**config.mk**
```make
export PLATFORM = asap7
export DESIGN_NAME = breath_pwm_multi
export DESIGN_NICKNAME = d
export VERILOG_FILES = /design/src/rtl/breath_pwm_multi.sv
export SDC_FILE = /design/constraint.sdc
export NUM_CORES = 1
export LEC_CHECK = 0
export BUFFER_PORTS_ARGS = -buffer_cell BUFx2_ASAP7_75t_R
export CORE_MARGIN = 0.5
export CORE_UTILIZATION = 30
export CORNER = BC
export DETAILED_ROUTE_END_ITERATION = 12
export GPL_TIMING_DRIVEN = 1
export SLEW_MARGIN = 0
export SYNTH_ARGS = -nofsm -noshare
export SYNTH_HDL_FRONTEND = slang
export SYNTH_SLANG_ARGS = --single-unit
```
**constraint.sdc**
```tcl
# times in ps, capacitances in fF
create_clock -name clk -period 280 [get_ports clk]
set_input_delay 14 -clock clk [delete_from_list [all_inputs] [get_ports clk]]
set_output_delay 14 -clock clk [all_outputs]
set_load 1 [all_outputs]
```
**src/rtl/breath_pwm_multi.sv**
```systemverilog
// breath_pwm_multi: several breathing-LED PWM channels that share one
// triangle brightness ramp.
//
// A prescaler divides clk into PWM ticks, a phase counter splits ticks into
// frames, and the ramp level steps once per frame: 0..STEPS..0.
// Each channel picks one of four modes: off, solid, breathe, or inverted
// breathe. The resulting duty is latched only at frame boundaries, so a
// PWM frame is never cut short.
//
// Ports
//   clk          clock
//   rst_n        asynchronous active-low reset
//   en           global enable; low synchronously returns to the reset state
//   mode         per-channel mode, [2i+1:2i] for channel i
//                (00 off, 01 solid, 10 breathe, 11 inverted breathe)
//   pwm          registered PWM outputs, one per channel
//   level        current shared ramp level, 0..STEPS
//   breath_done  one-cycle pulse after the frame where the ramp falls to 0
module breath_pwm_multi #(
    parameter int unsigned CH    = 4,
    parameter int unsigned DIV   = 50,
    parameter int unsigned STEPS = 1000,
    localparam int unsigned LW   = $clog2(STEPS + 1)
) (
    input  logic              clk,
    input  logic              rst_n,
    input  logic              en,
    input  logic [2*CH-1:0]   mode,
    output logic [CH-1:0]     pwm,
    output logic [LW-1:0]     level,
    output logic              breath_done
);

    localparam int unsigned PW = (DIV > 1) ? $clog2(DIV) : 1;

    localparam logic [LW-1:0] STEPS_L  = LW'(STEPS);
    localparam logic [LW-1:0] PH_LAST  = LW'(STEPS - 1);
    localparam logic [LW-1:0] LVL_ONE  = LW'(1);
    localparam logic [PW-1:0] PRE_LAST = PW'(DIV - 1);
    localparam logic [PW-1:0] PRE_ONE  = PW'(1);

    typedef enum logic {
        DIR_UP   = 1'b0,
        DIR_DOWN = 1'b1
    } dir_e;

    logic [PW-1:0] pre_q, pre_d;
    logic [LW-1:0] ph_q, ph_d;
    logic [LW-1:0] level_q, level_d;
    dir_e          dir_q, dir_d;
    logic          done_q, done_d;
    logic [CH-1:0] pwm_q, pwm_d;

    logic tick_c;
    logic frame_end_c;

    // Prescaler and frame phase counter
    always_comb begin
        pre_d       = pre_q;
        ph_d        = ph_q;
        tick_c      = (pre_q == PRE_LAST);
        frame_end_c = tick_c && (ph_q == PH_LAST);

        if (!en) begin
            pre_d = '0;
            ph_d  = '0;
        end else begin
            if (tick_c) begin
                pre_d = '0;
            end else begin
                pre_d = pre_q + PRE_ONE;
            end

            if (frame_end_c) begin
                ph_d = '0;
            end else if (tick_c) begin
                ph_d = ph_q + LVL_ONE;
            end
        end
    end

    // Ramp direction FSM: next state and level, stepped once per frame.
    // Turnarounds jump straight to STEPS-1 / 1 so the end levels last one
    // frame, like every other level.
    always_comb begin
        dir_d   = dir_q;
        level_d = level_q;
        done_d  = 1'b0;

        if (!en) begin
            dir_d   = DIR_UP;
            level_d = '0;
        end else if (frame_end_c) begin
            case (dir_q)
                DIR_UP: begin
                    if (level_q == STEPS_L) begin
                        dir_d   = DIR_DOWN;
                        level_d = STEPS_L - LVL_ONE;
                    end else begin
                        level_d = level_q + LVL_ONE;
                    end
                end
                DIR_DOWN: begin
                    if (level_q == '0) begin
                        dir_d   = DIR_UP;
                        level_d = LVL_ONE;
                    end else begin
                        level_d = level_q - LVL_ONE;
                        // A breath ends when the falling ramp reaches 0
                        done_d  = (level_q == LVL_ONE);
                    end
                end
                default: begin
                    dir_d   = DIR_UP;
                    level_d = '0;
                end
            endcase
        end
    end

    // Per-channel duty selection, frame-aligned latch, and PWM compare
    for (genvar gi = 0; gi < CH; gi++) begin : g_ch
        logic [LW-1:0] tgt_c;
        logic [LW-1:0] duty_q, duty_d;

        // Target uses the post-update level so it matches the next frame
        always_comb begin
            tgt_c = '0;
            case (mode[2*gi +: 2])
                2'b00:   tgt_c = '0;
                2'b01:   tgt_c = STEPS_L;
                2'b10:   tgt_c = level_d;
                2'b11:   tgt_c = STEPS_L - level_d;
                default: tgt_c = '0;
            endcase

            duty_d = duty_q;
            if (!en) begin
                duty_d = '0;
            end else if (frame_end_c) begin
                duty_d = tgt_c;
            end
        end

        always_ff @(posedge clk or negedge rst_n) begin
            if (!rst_n) begin
                duty_q <= '0;
            end else begin
                duty_q <= duty_d;
            end
        end

        assign pwm_d[gi] = en && (ph_q < duty_q);
    end

    // State registers
    always_ff @(posedge clk or negedge rst_n) begin
        if (!rst_n) begin
            pre_q   <= '0;
            ph_q    <= '0;
            level_q <= '0;
            dir_q   <= DIR_UP;
            done_q  <= 1'b0;
            pwm_q   <= '0;
        end else begin
            pre_q   <= pre_d;
            ph_q    <= ph_d;
            level_q <= level_d;
            dir_q   <= dir_d;
            done_q  <= done_d;
            pwm_q   <= pwm_d;
        end
    end

    assign pwm         = pwm_q;
    assign level       = level_q;
    assign breath_done = done_q;

endmodule

```
==> reports/metrics.yaml, run 1 <==
finalHoldViolations: 2
drc: 0
syn_area_per_cell_um2: 0.134
drive_above_1_share: 0.422
cp_cell_sequence: "OR3x1, OR3x1, OR3x2, OAI22x1, OA31x2, AND3x1, BUFx3, AND3x1, XNOR2x2, OA21x2"
post-route-util: 0.374
start_kind: "flop"
final_net_count: 772
vias: 6197
worstMarginPinSlew_ps: 174
p_int_w: 0.000343
grt_pass1_wl_um: 2950
pwr-share-clk: 0.476
clkLatencyLatePin_ps: 49
grt_pass1_vias: 5391
grt_start_max_net_pins: 42
crit_arrival_ps: 334
crit_slowest_cell: "DFFASRHQNx1"
placedCellCount: 843
p_comb_frac: 0.133
die_height_um: 17.1
synth_seq_area_share: 0.353
grt_overflow_total: 0
worstPathRequired_ps: 315
reg2reg_depth: 10
antenna_cells: 0
cts_made_buffers: 9
io_buffer_count: 25
drv_slew: 0
gp_congestion: 0.548
initial_core_util: 0.304
htree_num_levels: 3
endpoint_kind: "flop"
powerDensity_nw_per_um2: 5700
fp-row-count: 59
violations: "negative hold slack, negative setup slack"
synth_area_um2: 77.4
cts_tree: "built"
max-vdd-ir-drop_v: 0.00306
synth.distinct_cells: 41
crit_fanout: 4
yosysWarnings: 1
cp_slowest_stage_delay_ps: 46
avgRoutedWirePerCell_um: 2.21
fin_crit_sh: 1.07
crit_family: "simple AND/OR/NAND/NOR gates"
min_period_ps: 300
synth_cells: 578
cts_buffer_depth: 2
hpwl_um: 1510
rsz0062_at_grt: "yes"
relSlewSlack: 0.455
cp.buffers_inverters: 1
synth_seq_cells: 72
via_per_inst: 7.02
finalSetupViolations: 30
pin_count: 26
skew_ps: 3.77
track_usage: 0.0828
finalPower_w: 0.000542
max_freq_ghz: 3.34
cts.sinks: 72
path_class: "flop to flop"
postRouteWirelength_um: 1950
die-area_um2: 291
root_buffer: "BUFx4"
syn_to_final_growth_pct: 23.0
maxCapViolations: 0
p_seq_frac: 0.391
power_switching_w: 0.000200
outcome: "finished, violations left"
core_um2: 255
drtAntennaViolNets: 0
drtIter0Drc: 139
die_w_um: 17.1
hold_ws_ps: -1.33
fin_cells: 883
firstDrtPassIters: 4
cp.depth: 10
worst_slack_ps: -19.5
swShare: 0.368
hp-class: "input pin to asynchronous set/reset pin"
p_leak_nw: 62.6
clk_pin_slew_ps: 19
[routing by layer]
metal / routed length (um) / global-route usage / vias to the layer above
M4: 137 / 0.0110 / 33
M6: 0 / 0 / 0
M3: 986 / 0.169 / 313
M5: 32 / 0.0188 / 0
M2: 796 / 0.203 / 3504
M7: 0 / 0 / -
M1: - / - / 2347
[what timing repair did]
item	in CTS	in global routing
setup buffers	11	7
endpoints found under the setup margin	35	34
hold buffers	7	1
pin swaps	29	14
resized for setup	6	10
endpoints found under the hold margin	50	1
[area by class of cell]
type | instances | area, um^2
fillers | 1284 | 159
clock inverters | 5 | 0.379
flip-flops and latches | 72 | 27.3
repair buffers | 146 | 12.8
well taps | 118 | 3.44
tie cells | 72 | 3.15
inverters | 57 | 2.51
multi-input cells | 403 | 44.4
clock buffers | 10 | 1.15
[synthesized netlist by cell type]
| library cell | count | share of area |
|---|---|---|
| AND3x1 | 24 | 0.027 |
| AND4x1 | 21 | 0.028 |
| BUFx2 | 36 | 0.034 |
| AOI211x1 | 9 | 0.020 |
| AO32x1 | 17 | 0.026 |
| BUFx4f | 1 | 0.0015 |
| OR4x2 | 1 | 0.0015 |
| OR5x1 | 8 | 0.012 |
| OR3x2 | 2 | 0.0026 |
| BUFx6f | 3 | 0.0057 |
| NAND2x1 | 36 | 0.041 |
| AND2x2 | 45 | 0.051 |
| NAND3x1 | 5 | 0.010 |
| AO33x2 | 1 | 0.0019 |
| AOI221x1 | 1 | 0.0026 |
| NOR3x1 | 3 | 0.0062 |
| OR3x1 | 35 | 0.040 |
| XOR2x2 | 3 | 0.0062 |
| AO221x1 | 4 | 0.0075 |
| AO22x1 | 9 | 0.015 |
| XNOR2x2 | 18 | 0.037 |
| OR4x1 | 5 | 0.0066 |
| TIEHIx1 | 1 | 0.00057 |
| OR2x2 | 21 | 0.024 |
| MAJx2 | 16 | 0.027 |
| DFFASRHQNx1 | 72 | 0.35 |
| AND5x2 | 1 | 0.0038 |
| INVx1 | 57 | 0.032 |
| NOR2x1 | 17 | 0.019 |
| AOI21x1 | 8 | 0.012 |
| AO31x2 | 1 | 0.0030 |
| BUFx3 | 5 | 0.0057 |
| OAI22x1 | 13 | 0.024 |
| OAI21x1 | 11 | 0.017 |
| OA222x2 | 3 | 0.0068 |
| OA211x2 | 17 | 0.026 |
| AO21x1 | 22 | 0.025 |
| OA31x2 | 1 | 0.0028 |
| AND5x1 | 1 | 0.0015 |
| OA22x2 | 4 | 0.0075 |
| OA21x2 | 20 | 0.026 |
[kinds of logic after synthesis]
| family | Yosys count | synth area share |
|---|---|---|
| simple gates | 225 | 0.274 |
| compound gates | 141 | 0.223 |
| buf+inv | 102 | 0.0790 |
| flops | 72 | 0.353 |
| xor+xnor | 21 | 0.0435 |
| fa+ha+maj | 16 | 0.0271 |
| other cells | 1 | 0.000565 |
[flip-flops by register name, indices dropped and copies added (netlist names)]
name,cells
g_ch.duty_q,40
dir_q,1
ph_q,10
level,10
breath_done,1
pwm,4
pre_q,6
[power groups by stage]
stage,combinational (W),sequential (W),clock (W)
CTS,0.0000709,0.000212,0.000261
finish,0.0000722,0.000212,0.000258
floorplan,0.0000504,0.000220,0
global placement,0.0000687,0.000219,0
detailed placement,0.0000689,0.000219,0
global route,0.0000758,0.000212,0.000272
[worst paths after layout]
check	end	slack, ps	startpoint
worst min-delay path	g_ch[2].duty_q[6]	-1	rst_n
worst min register to register	g_ch[3].duty_q[2]	41	g_ch[3].duty_q[2]
max in group asynchronous	ph_q[8]	223	rst_n
worst max-delay path	g_ch[3].duty_q[9]	-20	ph_q[7]
worst max register to register	g_ch[3].duty_q[9]	-20	ph_q[7]
min in group clk	g_ch[0].duty_q[0]	3	mode[1]
[metrics by stage]
stage	worst slack, ps	hold WS (ps)	setup TNS, ps	area [um^2]
6_report	-19.5	-1.33	-347	95.1
5_1_grt	-25.6	0.331	-535	95.1
4_1_cts	-16.3	0.670	-290	94.1
3_5_place_dp	-15.7	40.5	-291	90.8
3_3_place_gp	-14.5	40.1	-270	90.8
2_1_floorplan	-31.5	-2.90	-365	80.7
[layout by cell type (no fill, tap or decap), drive strengths merged, types with 6 or more instances in the layout]
master	synthesis	final
OA211	17	17
AOI211	9	9
OAI22	13	13
OR4	6	6
XNOR2	18	18
OR5	8	8
TIEHI	1	72
AND3	24	24
AND4	21	21
BUF	45	156
AO22	9	9
AO32	17	17
NOR2	17	17
OR2	21	21
OA21	20	20
OR3	37	37
AO21	22	22
AOI21	8	8
DFFASRHQN	72	72
INV	57	62
MAJ	16	16
OAI21	11	11
AND2	45	45
NAND2	36	36
(Power assumes the default switching activity.)
==> run 2: changes to the inputs <==
--- a/config.mk
+++ b/config.mk
@@ -5,12 +5,13 @@
 export SDC_FILE = /design/constraint.sdc
 export NUM_CORES = 1
 export LEC_CHECK = 0
-export BUFFER_PORTS_ARGS = -buffer_cell BUFx2_ASAP7_75t_R
 export CORE_MARGIN = 0.5
-export CORE_UTILIZATION = 30
+export CORE_UTILIZATION = 50
 export CORNER = BC
 export DETAILED_ROUTE_END_ITERATION = 12
+export DONT_BUFFER_PORTS = 1
 export GPL_TIMING_DRIVEN = 1
+export PLACE_DENSITY = 0.7
 export SLEW_MARGIN = 0
 export SYNTH_ARGS = -nofsm -noshare
 export SYNTH_HDL_FRONTEND = slang
==> run 2 against run 1 <==
  * The run ends with negative setup slack unresolved
  * Register-to-register slack got worse by 2 ps
  * Highest routed layer is now M7
  * Routed wire length up 1.0%
  * Die area decreased by 38%
  * Non-clock buffer count increased by 30
  * Critical path depth rose by 1
  * Clock-buffer cell count is 2 higher
  * Utilization rose by 27 points
  * Sequential power about the same
  * Global-route usage is 5.3 points higher
  * Critical path type unchanged
  * Clock power grew 5%
  * Total power grew 3.2%
  * Fmax shrank 0.61%
==> reports/metrics.yaml, run 2 (synthesized netlist as in run 1, its figures left out) <==
crit_fanout: 10  # +6
drtAntennaViolNets: 0  # unchanged
worstMarginPinSlew_ps: 281  # +107 ps
powerDensity_nw_per_um2: 5790  # +1.7%
grt_pass1_wl_um: 3020  # +2.6%
worstPathRequired_ps: 314  # about the same
fp-row-count: 45  # -24%
cts_tree: "built"
cts.sinks: 72  # unchanged
grt_overflow_total: 0  # unchanged
cpMostUsedCell: "AND3x1"
drtIter0Drc: 126  # -9.4%
drv_slew: 0  # unchanged
top_register: "g_ch.duty_q"
route.m4.wl_um: 213  # +55%
filler_cell_count: 771  # -40%
via_per_inst: 7.44  # +6.0%
critPathLaunch: "ph_q[1]"
path_class: "flop to flop"
crit_family: "simple AND/OR/NAND/NOR gates"
die_height_um: 13.4  # -21%
hp-class: "input pin to asynchronous set/reset pin"
vias: 6578  # +6.1%
crit_slowest_cell: "DFFASRHQNx1"
pin_count: 26  # unchanged
max-vdd-ir-drop_v: 0.00200  # -35%
endpoint_kind: "flop"
htree_num_levels: 3  # unchanged
cts_made_buffers: 9  # unchanged
top_layer: "M7"
dpl-instance-area_um2: 87.6  # -3.6%
gp_congestion: 0.594  # +8.4%
maxCapViolations: 0  # unchanged
root_buffer: "BUFx4"
firstDrtPassIters: 6  # +2
wl_m2_um: 649  # -18%
fin_cells: 884  # +0.11%
grt_pass1_vias: 5934  # +10%
dr_wl_m3_um: 1020  # +3.3%
final_common_cell: "BUFx3"
clkLatencyLatePin_ps: 48  # about the same
fin_crit_sh: 1.08  # +0.00655
cp_cell_sequence: "OR3x1, OR5x1, BUFx3, OR3x1, AND3x1, OR4x2, AND3x1, BUFx6f, AND3x1, XNOR2x2, OA21x2"
crit_arrival_ps: 336  # about the same
p_leak_nw: 64.5  # +3.0%
hpwl_um: 1370  # -9.2%
min_period_ps: 301  # +1.83 ps
cp.buffers_inverters: 2  # +1
die_w_um: 13.4  # -21%
clk_pin_slew_ps: 18  # about the same
cp_slowest_stage_delay_ps: 45  # about the same
grt_start_max_net_pins: 73  # +74%
max_freq_ghz: 3.32  # -0.61%
largest_reg_flops: 40  # unchanged
skew_ps: 3.18  # -0.585 ps
r2r-start: "ph_q[1]"
initial_core_util: 0.515  # +0.211
postRouteWirelength_um: 1970  # +1.0%
layout_common_cells: "BUFx3 (96), DFFASRHQNx1 (72), TIEHIx1 (72), BUFx2 (70), INVx1 (56)"
antenna_cells: 0  # unchanged
relSlewSlack: 0.121  # -0.334
cts_buffer_depth: 2  # unchanged
syn_to_final_growth_pct: 24.8
io_buffer_count: 0  # -100%
worst_slack_ps: -21.4  # -1.83 ps
drc: 0  # unchanged
finalInstanceArea_um2: 96.6  # +1.5%
outcome: "finished, violations left"
drive_above_1_share: 0.445  # +0.0224
start_kind: "flop"
violations: "negative setup slack"
hold_ws_ps: 1.31  # +2.64 ps
finalHoldViolations: 0  # -2
rsz0062_at_grt: "yes"
finalSetupViolations: 32  # +6.7%
track_usage: 0.136  # +0.0535
final_net_count: 802  # +3.9%
avgRoutedWirePerCell_um: 2.23  # +0.91%
core_um2: 150  # -41%
tns_ps: -519  # -172 ps
placedCellCount: 782  # -7.2%
die-area_um2: 181  # -38%
run 2: cell types whose count changed in the layout (fill, tap and decap cells not counted), sizes merged:
cell	before	now
BUF	156	188
INV	62	59
run 2: path summary, 6_finish.rpt:
kind	endpoint	slack, ps	cells past startpoint
min in group clk	breath_done	3	2
max in group asynchronous	g_ch[0].duty_q[5]	204	1
worst max-delay path	g_ch[1].duty_q[9]	-21	11
worst min-delay path	level[8]	1	1
worst min register to register	g_ch[3].duty_q[2]	41	1
worst max register to register	g_ch[1].duty_q[9]	-21	11
run 2: power breakdown:
part	internal (W)	switching, W	total (W)	leakage [nW]
Combinational	0.0000261	0.0000508	0.0000769	56.0
Clock	0.000133	0.000137	0.000270	1.30
Sequential	0.000211	0.00000118	0.000212	7.17
Total	0.000370	0.000189	0.000560	64.5
run 2: through the flow:
step	power, W	utilization	setup slack, ps
6_report	0.000560	0.643	-21.4
4_1_cts	0.000557	0.633	-17.5
2_1_floorplan	0.000270	-	-31.5
3_5_place_dp	0.000266	0.583	-22.0
5_1_grt	0.000575	0.643	-26.8
3_3_place_gp	0.000266	0.583	-16.9
run 2: layer usage:
| layer | vias up | global-route usage |
|---|---|---|
| M7 | - | 0.00352 |
| M3 | 514 | 0.280 |
| M5 | 2 | 0.0542 |
| M1 | 2406 | - |
| M4 | 77 | 0.0291 |
| M6 | 2 | 0 |
| M2 | 3577 | 0.299 |
run 2: final cells by class:
class	count	area, um^2	share of cell area
Multi-Input combinational cell	403	44.4	0.460
Sequential cell	72	27.3	0.283
Timing Repair Buffer	176	15.0	0.155
Tie cell	72	3.15	0.0326
Tap cell	90	2.62	0.0272
Inverter	57	2.51	0.0260
Clock buffer	12	1.46	0.0151
Clock inverter	2	0.160	0.00166
run 2: timing repair:
action / CTS / global route
setup endpoints to repair: 35 / 36
endpoints found under the hold margin: 135 / 3
resized for setup: 7 / 11
cloned: 0 / 1
hold buffers: 65 / 3
pin swaps: 16 / 20
setup buffers: 11 / 8
==> run 3: changes to the inputs <==
--- a/config.mk
+++ b/config.mk
@@ -5,6 +5,8 @@
 export SDC_FILE = /design/constraint.sdc
 export NUM_CORES = 1
 export LEC_CHECK = 0
+export ABC_AREA = 1
+export CORE_ASPECT_RATIO = 0.8
 export CORE_MARGIN = 0.5
 export CORE_UTILIZATION = 50
 export CORNER = BC
==> run 3 against run 2 <==
  * The run still ends with negative setup slack unresolved
  * Clock power grew 14%
  * Clock skew increased by 0.77 ps
  * Via count shrank 7.4%
  * Routed wire length is 10% lower
  * Clock-buffer cell count rose by 1
  * Design area decreased by 1.4%
  * Register-to-register slack better by 17 ps
  * Fmax rose by 5.9%
  * Synthesized area increased by 2.1%
  * Utilization shrank 2.7 points
  * Largest cell class unchanged
==> reports/metrics.yaml, run 3 <==
outcome: "finished, violations left"
violations: "negative setup slack"
use_m3: 0.235  # -0.0454
clk_pin_slew_ps: 17  # about the same
worst_slack_ps: -4.63  # +16.8 ps
worstPathRequired_ps: 314  # about the same
drc: 0  # unchanged
maxCapViolations: 0  # unchanged
die_height_um: 12.2  # -8.9%
gp_congestion: 0.586  # -1.3%
post-route-util: 0.615  # -0.0275
antenna_cells: 0  # unchanged
max_freq_ghz: 3.51  # +5.9%
synthArstFlopShare: 1.00  # unchanged
drive_above_1_share: 0.308  # -0.136
yosysWarnings: 1  # unchanged
rsz0062_at_grt: "yes"
crit_family: "simple AND/OR/NAND/NOR gates"
synth_compound_area_frac: 0.298  # +0.0742
io_buffer_count: 0  # unchanged
drtIter0Drc: 88  # -30%
finalSetupViolations: 9  # -72%
worstMarginPinSlew_ps: 268  # -13.4 ps
cp_cell_sequence: "NAND2x2, NOR2x2, NAND2x2, OAI21x1, BUFx3, NOR2x1, NOR2x1, AOI21x1, NAND2x1, NOR2x1, AOI21x1, XOR2x1, NOR2x1, OAI21x1"
path_class: "flop to flop"
cts_tree: "built"
avgRoutedWirePerCell_um: 2.02  # -9.6%
use_m4: 0.0322  # +0.00306
initial_core_util: 0.510  # -0.00496
fin_crit_sh: 1.02  # -0.0598
dp_slack_ps: -10.6  # +11.4 ps
clkLatencyLatePin_ps: 49  # about the same
synth_area_um2: 79.0  # +2.1%
route.m4.wl_um: 209  # -1.9%
relSlewSlack: 0.163  # +0.0419
critPathLaunch: "level[5]"
synth.distinct_cells: 38  # -7.3%
yosys-top-cells-count: "INVx1 (90), DFFASRHQNx1 (72), NAND2x1 (64), NOR2x1 (59), OAI21x1 (51)"
firstDrtPassIters: 4  # -2
track_usage: 0.122  # -0.0142
r2r-start: "level[5]"
cts_made_buffers: 9  # unchanged
yosysMostFrequentCell: "INVx1"
syn_to_final_growth_pct: 20.6
core_um2: 155  # +3.0%
skew_ps: 3.95  # +0.771 ps
fin_cells: 880  # -0.45%
cts_buffer_depth: 2  # unchanged
root_buffer: "BUFx4"
syn_area_per_cell_um2: 0.129  # -3.8%
hpwl_um: 1340  # -1.8%
drtAntennaViolNets: 0  # unchanged
endpoint_kind: "flop"
grt_use_m2: 0.314  # +0.0150
synth.area.top_cells: "DFFASRHQNx1 (35%), OAI21x1 (7.5%), NAND2x1 (7.1%), NOR2x1 (6.5%), AO21x1 (5.3%)"
htree_num_levels: 3  # unchanged
p_leak_nw: 57.2  # -11%
crit_slowest_cell: "DFFASRHQNx1"
max-vdd-ir-drop_v: 0.00334  # +67%
powerDensity_nw_per_um2: 6670  # +15%
yosys.area.top_type: "DFFASRHQNx1"
finalPower_w: 0.000635  # +14%
synth_fa_ha_area_frac: 0.00332  # -0.0238
synth_comb_area_leader: "compound AO/OA/AOI/OAI gates"
grt_pass1_vias: 5607  # -5.5%
start_kind: "flop"
synthXorXnorAreaFrac: 0.0286  # -0.0149
hp-class: "input pin to asynchronous set/reset pin"
crit_fanout: 8  # -2
pin_count: 26  # unchanged
busiest_layer: "M2"
final_common_cell: "INVx1"
vias: 6088  # -7.4%
final_net_count: 804  # +0.25%
fp-row-count: 41  # -8.9%
die_w_um: 15.1  # +12%
grt_overflow_total: 0  # unchanged
yosys.area_share.simple: 0.240  # -0.0334
synth_seq_cells: 72  # unchanged
via_per_inst: 6.92  # -7.0%
cp.buffers_inverters: 1  # -1
grt_start_max_net_pins: 73  # unchanged
cp_slowest_stage_delay_ps: 56  # +11 ps
synth_top_area_frac: 0.346  # -0.00710
rrSetupSlack_ps: -5  # +17 ps
postRouteWirelength_um: 1780  # -10%
crit_arrival_ps: 319  # -17 ps
dr_wl_m3_um: 851  # -16%
min_period_ps: 285  # -16.8 ps
finalHoldViolations: 0  # unchanged
synth_ff_type: "DFFASRHQNx1"
layout_common_cells: "INVx1 (87), BUFx3 (85), DFFASRHQNx1 (72), TIEHIx1 (72), NAND2x1 (61)"
synth_cells: 613  # +6.1%
cpMostUsedCell: "NOR2x1"
synth_seq_area_share: 0.346  # -0.00710
die-area_um2: 184  # +2.0%
top_register: "g_ch.duty_q"
cts.sinks: 72  # unchanged
placedCellCount: 817  # +4.5%
largest_reg_flops: 40  # unchanged
grt_pass1_wl_um: 2820  # -6.9%
drv_slew: 0  # unchanged
wl_m2_um: 694  # +6.9%
[run 3: final cells by class]
class / count / area, um^2
Tap cell: 82 / 2.39
Multi-Input combinational cell: 420 / 45.5
Clock inverter: 3 / 0.248
Timing Repair Buffer: 122 / 10.5
Tie cell: 72 / 3.15
Inverter: 96 / 4.36
Sequential cell: 72 / 27.3
Clock buffer: 13 / 1.74
Fill cell: 820 / 59.6
[run 3: final timing paths]
| path | cells after the start | end |
|---|---|---|
| setup reg to reg | 14 | g_ch[3].duty_q[7] |
| hold / removal | 1 | ph_q[8] |
| setup / recovery | 14 | g_ch[3].duty_q[7] |
| max in group asynchronous | 1 | g_ch[2].duty_q[1] |
| hold reg to reg | 1 | g_ch[2].duty_q[3] |
| min in group clk | 4 | g_ch[3].duty_q[6] |
[run 3: routing by layer]
layer / vias up / part of all wire
M1: 2315 / -
M2: 3371 / 0.39
M3: 374 / 0.48
M4: 28 / 0.12
M5: 0 / 0.011
M6: 0 / 0
M7: - / 0
[run 3: cells by family (layout without fill, tap and decap cells)]
family | count (synthesis) | in the layout
AND/OR/NAND/NOR | 198 | 198
AO/OA/AOI/OAI | 206 | 206
other | 1 | 72
adder cells (fa/ha/maj) | 2 | 2
buffers and inverters | 120 | 234
flip-flops | 72 | 72
XOR/XNOR | 14 | 14
[run 3: worst register-to-register path: stages (launching register included)]
cell and delay (ps):
DFFASRHQNx1 56, NAND2x2 14, NOR2x2 13, NAND2x2 8, OAI21x1 29, BUFx3 25
NOR2x1 9, NOR2x1 9, AOI21x1 9, NAND2x1 13, NOR2x1 11, AOI21x1 20
XOR2x1 30, NOR2x1 14, OAI21x1 11
[run 3: power breakdown]
part	switching [W]	internal (W)	total, W
Clock	0.000146	0.000163	0.000308
Combinational	0.0000556	0.0000303	0.0000860
Sequential	0.00000574	0.000236	0.000241
Total	0.000207	0.000428	0.000635
[run 3: stage by stage]
stage | TNS, ps | hold slack, ps | instance area (um^2)
CTS | -30.8 | 1.96 | 94.8
floorplan | 0 | -2.90 | 82.1
detailed placement | -91.4 | 2.43 | 88.9
finish | -25.2 | 2.36 | 95.3
global route | -213 | 1.98 | 95.3
global placement | -39.0 | 4.96 | 88.9
[run 3: repair_timing]
item                       in CTS  in global routing
setup endpoints to repair      24                 34
gates resized for setup        10                  2
hold buffers                   30                  1
pin swaps                      29                 18
hold endpoints to repair      131                  1
setup buffers                  13                  4
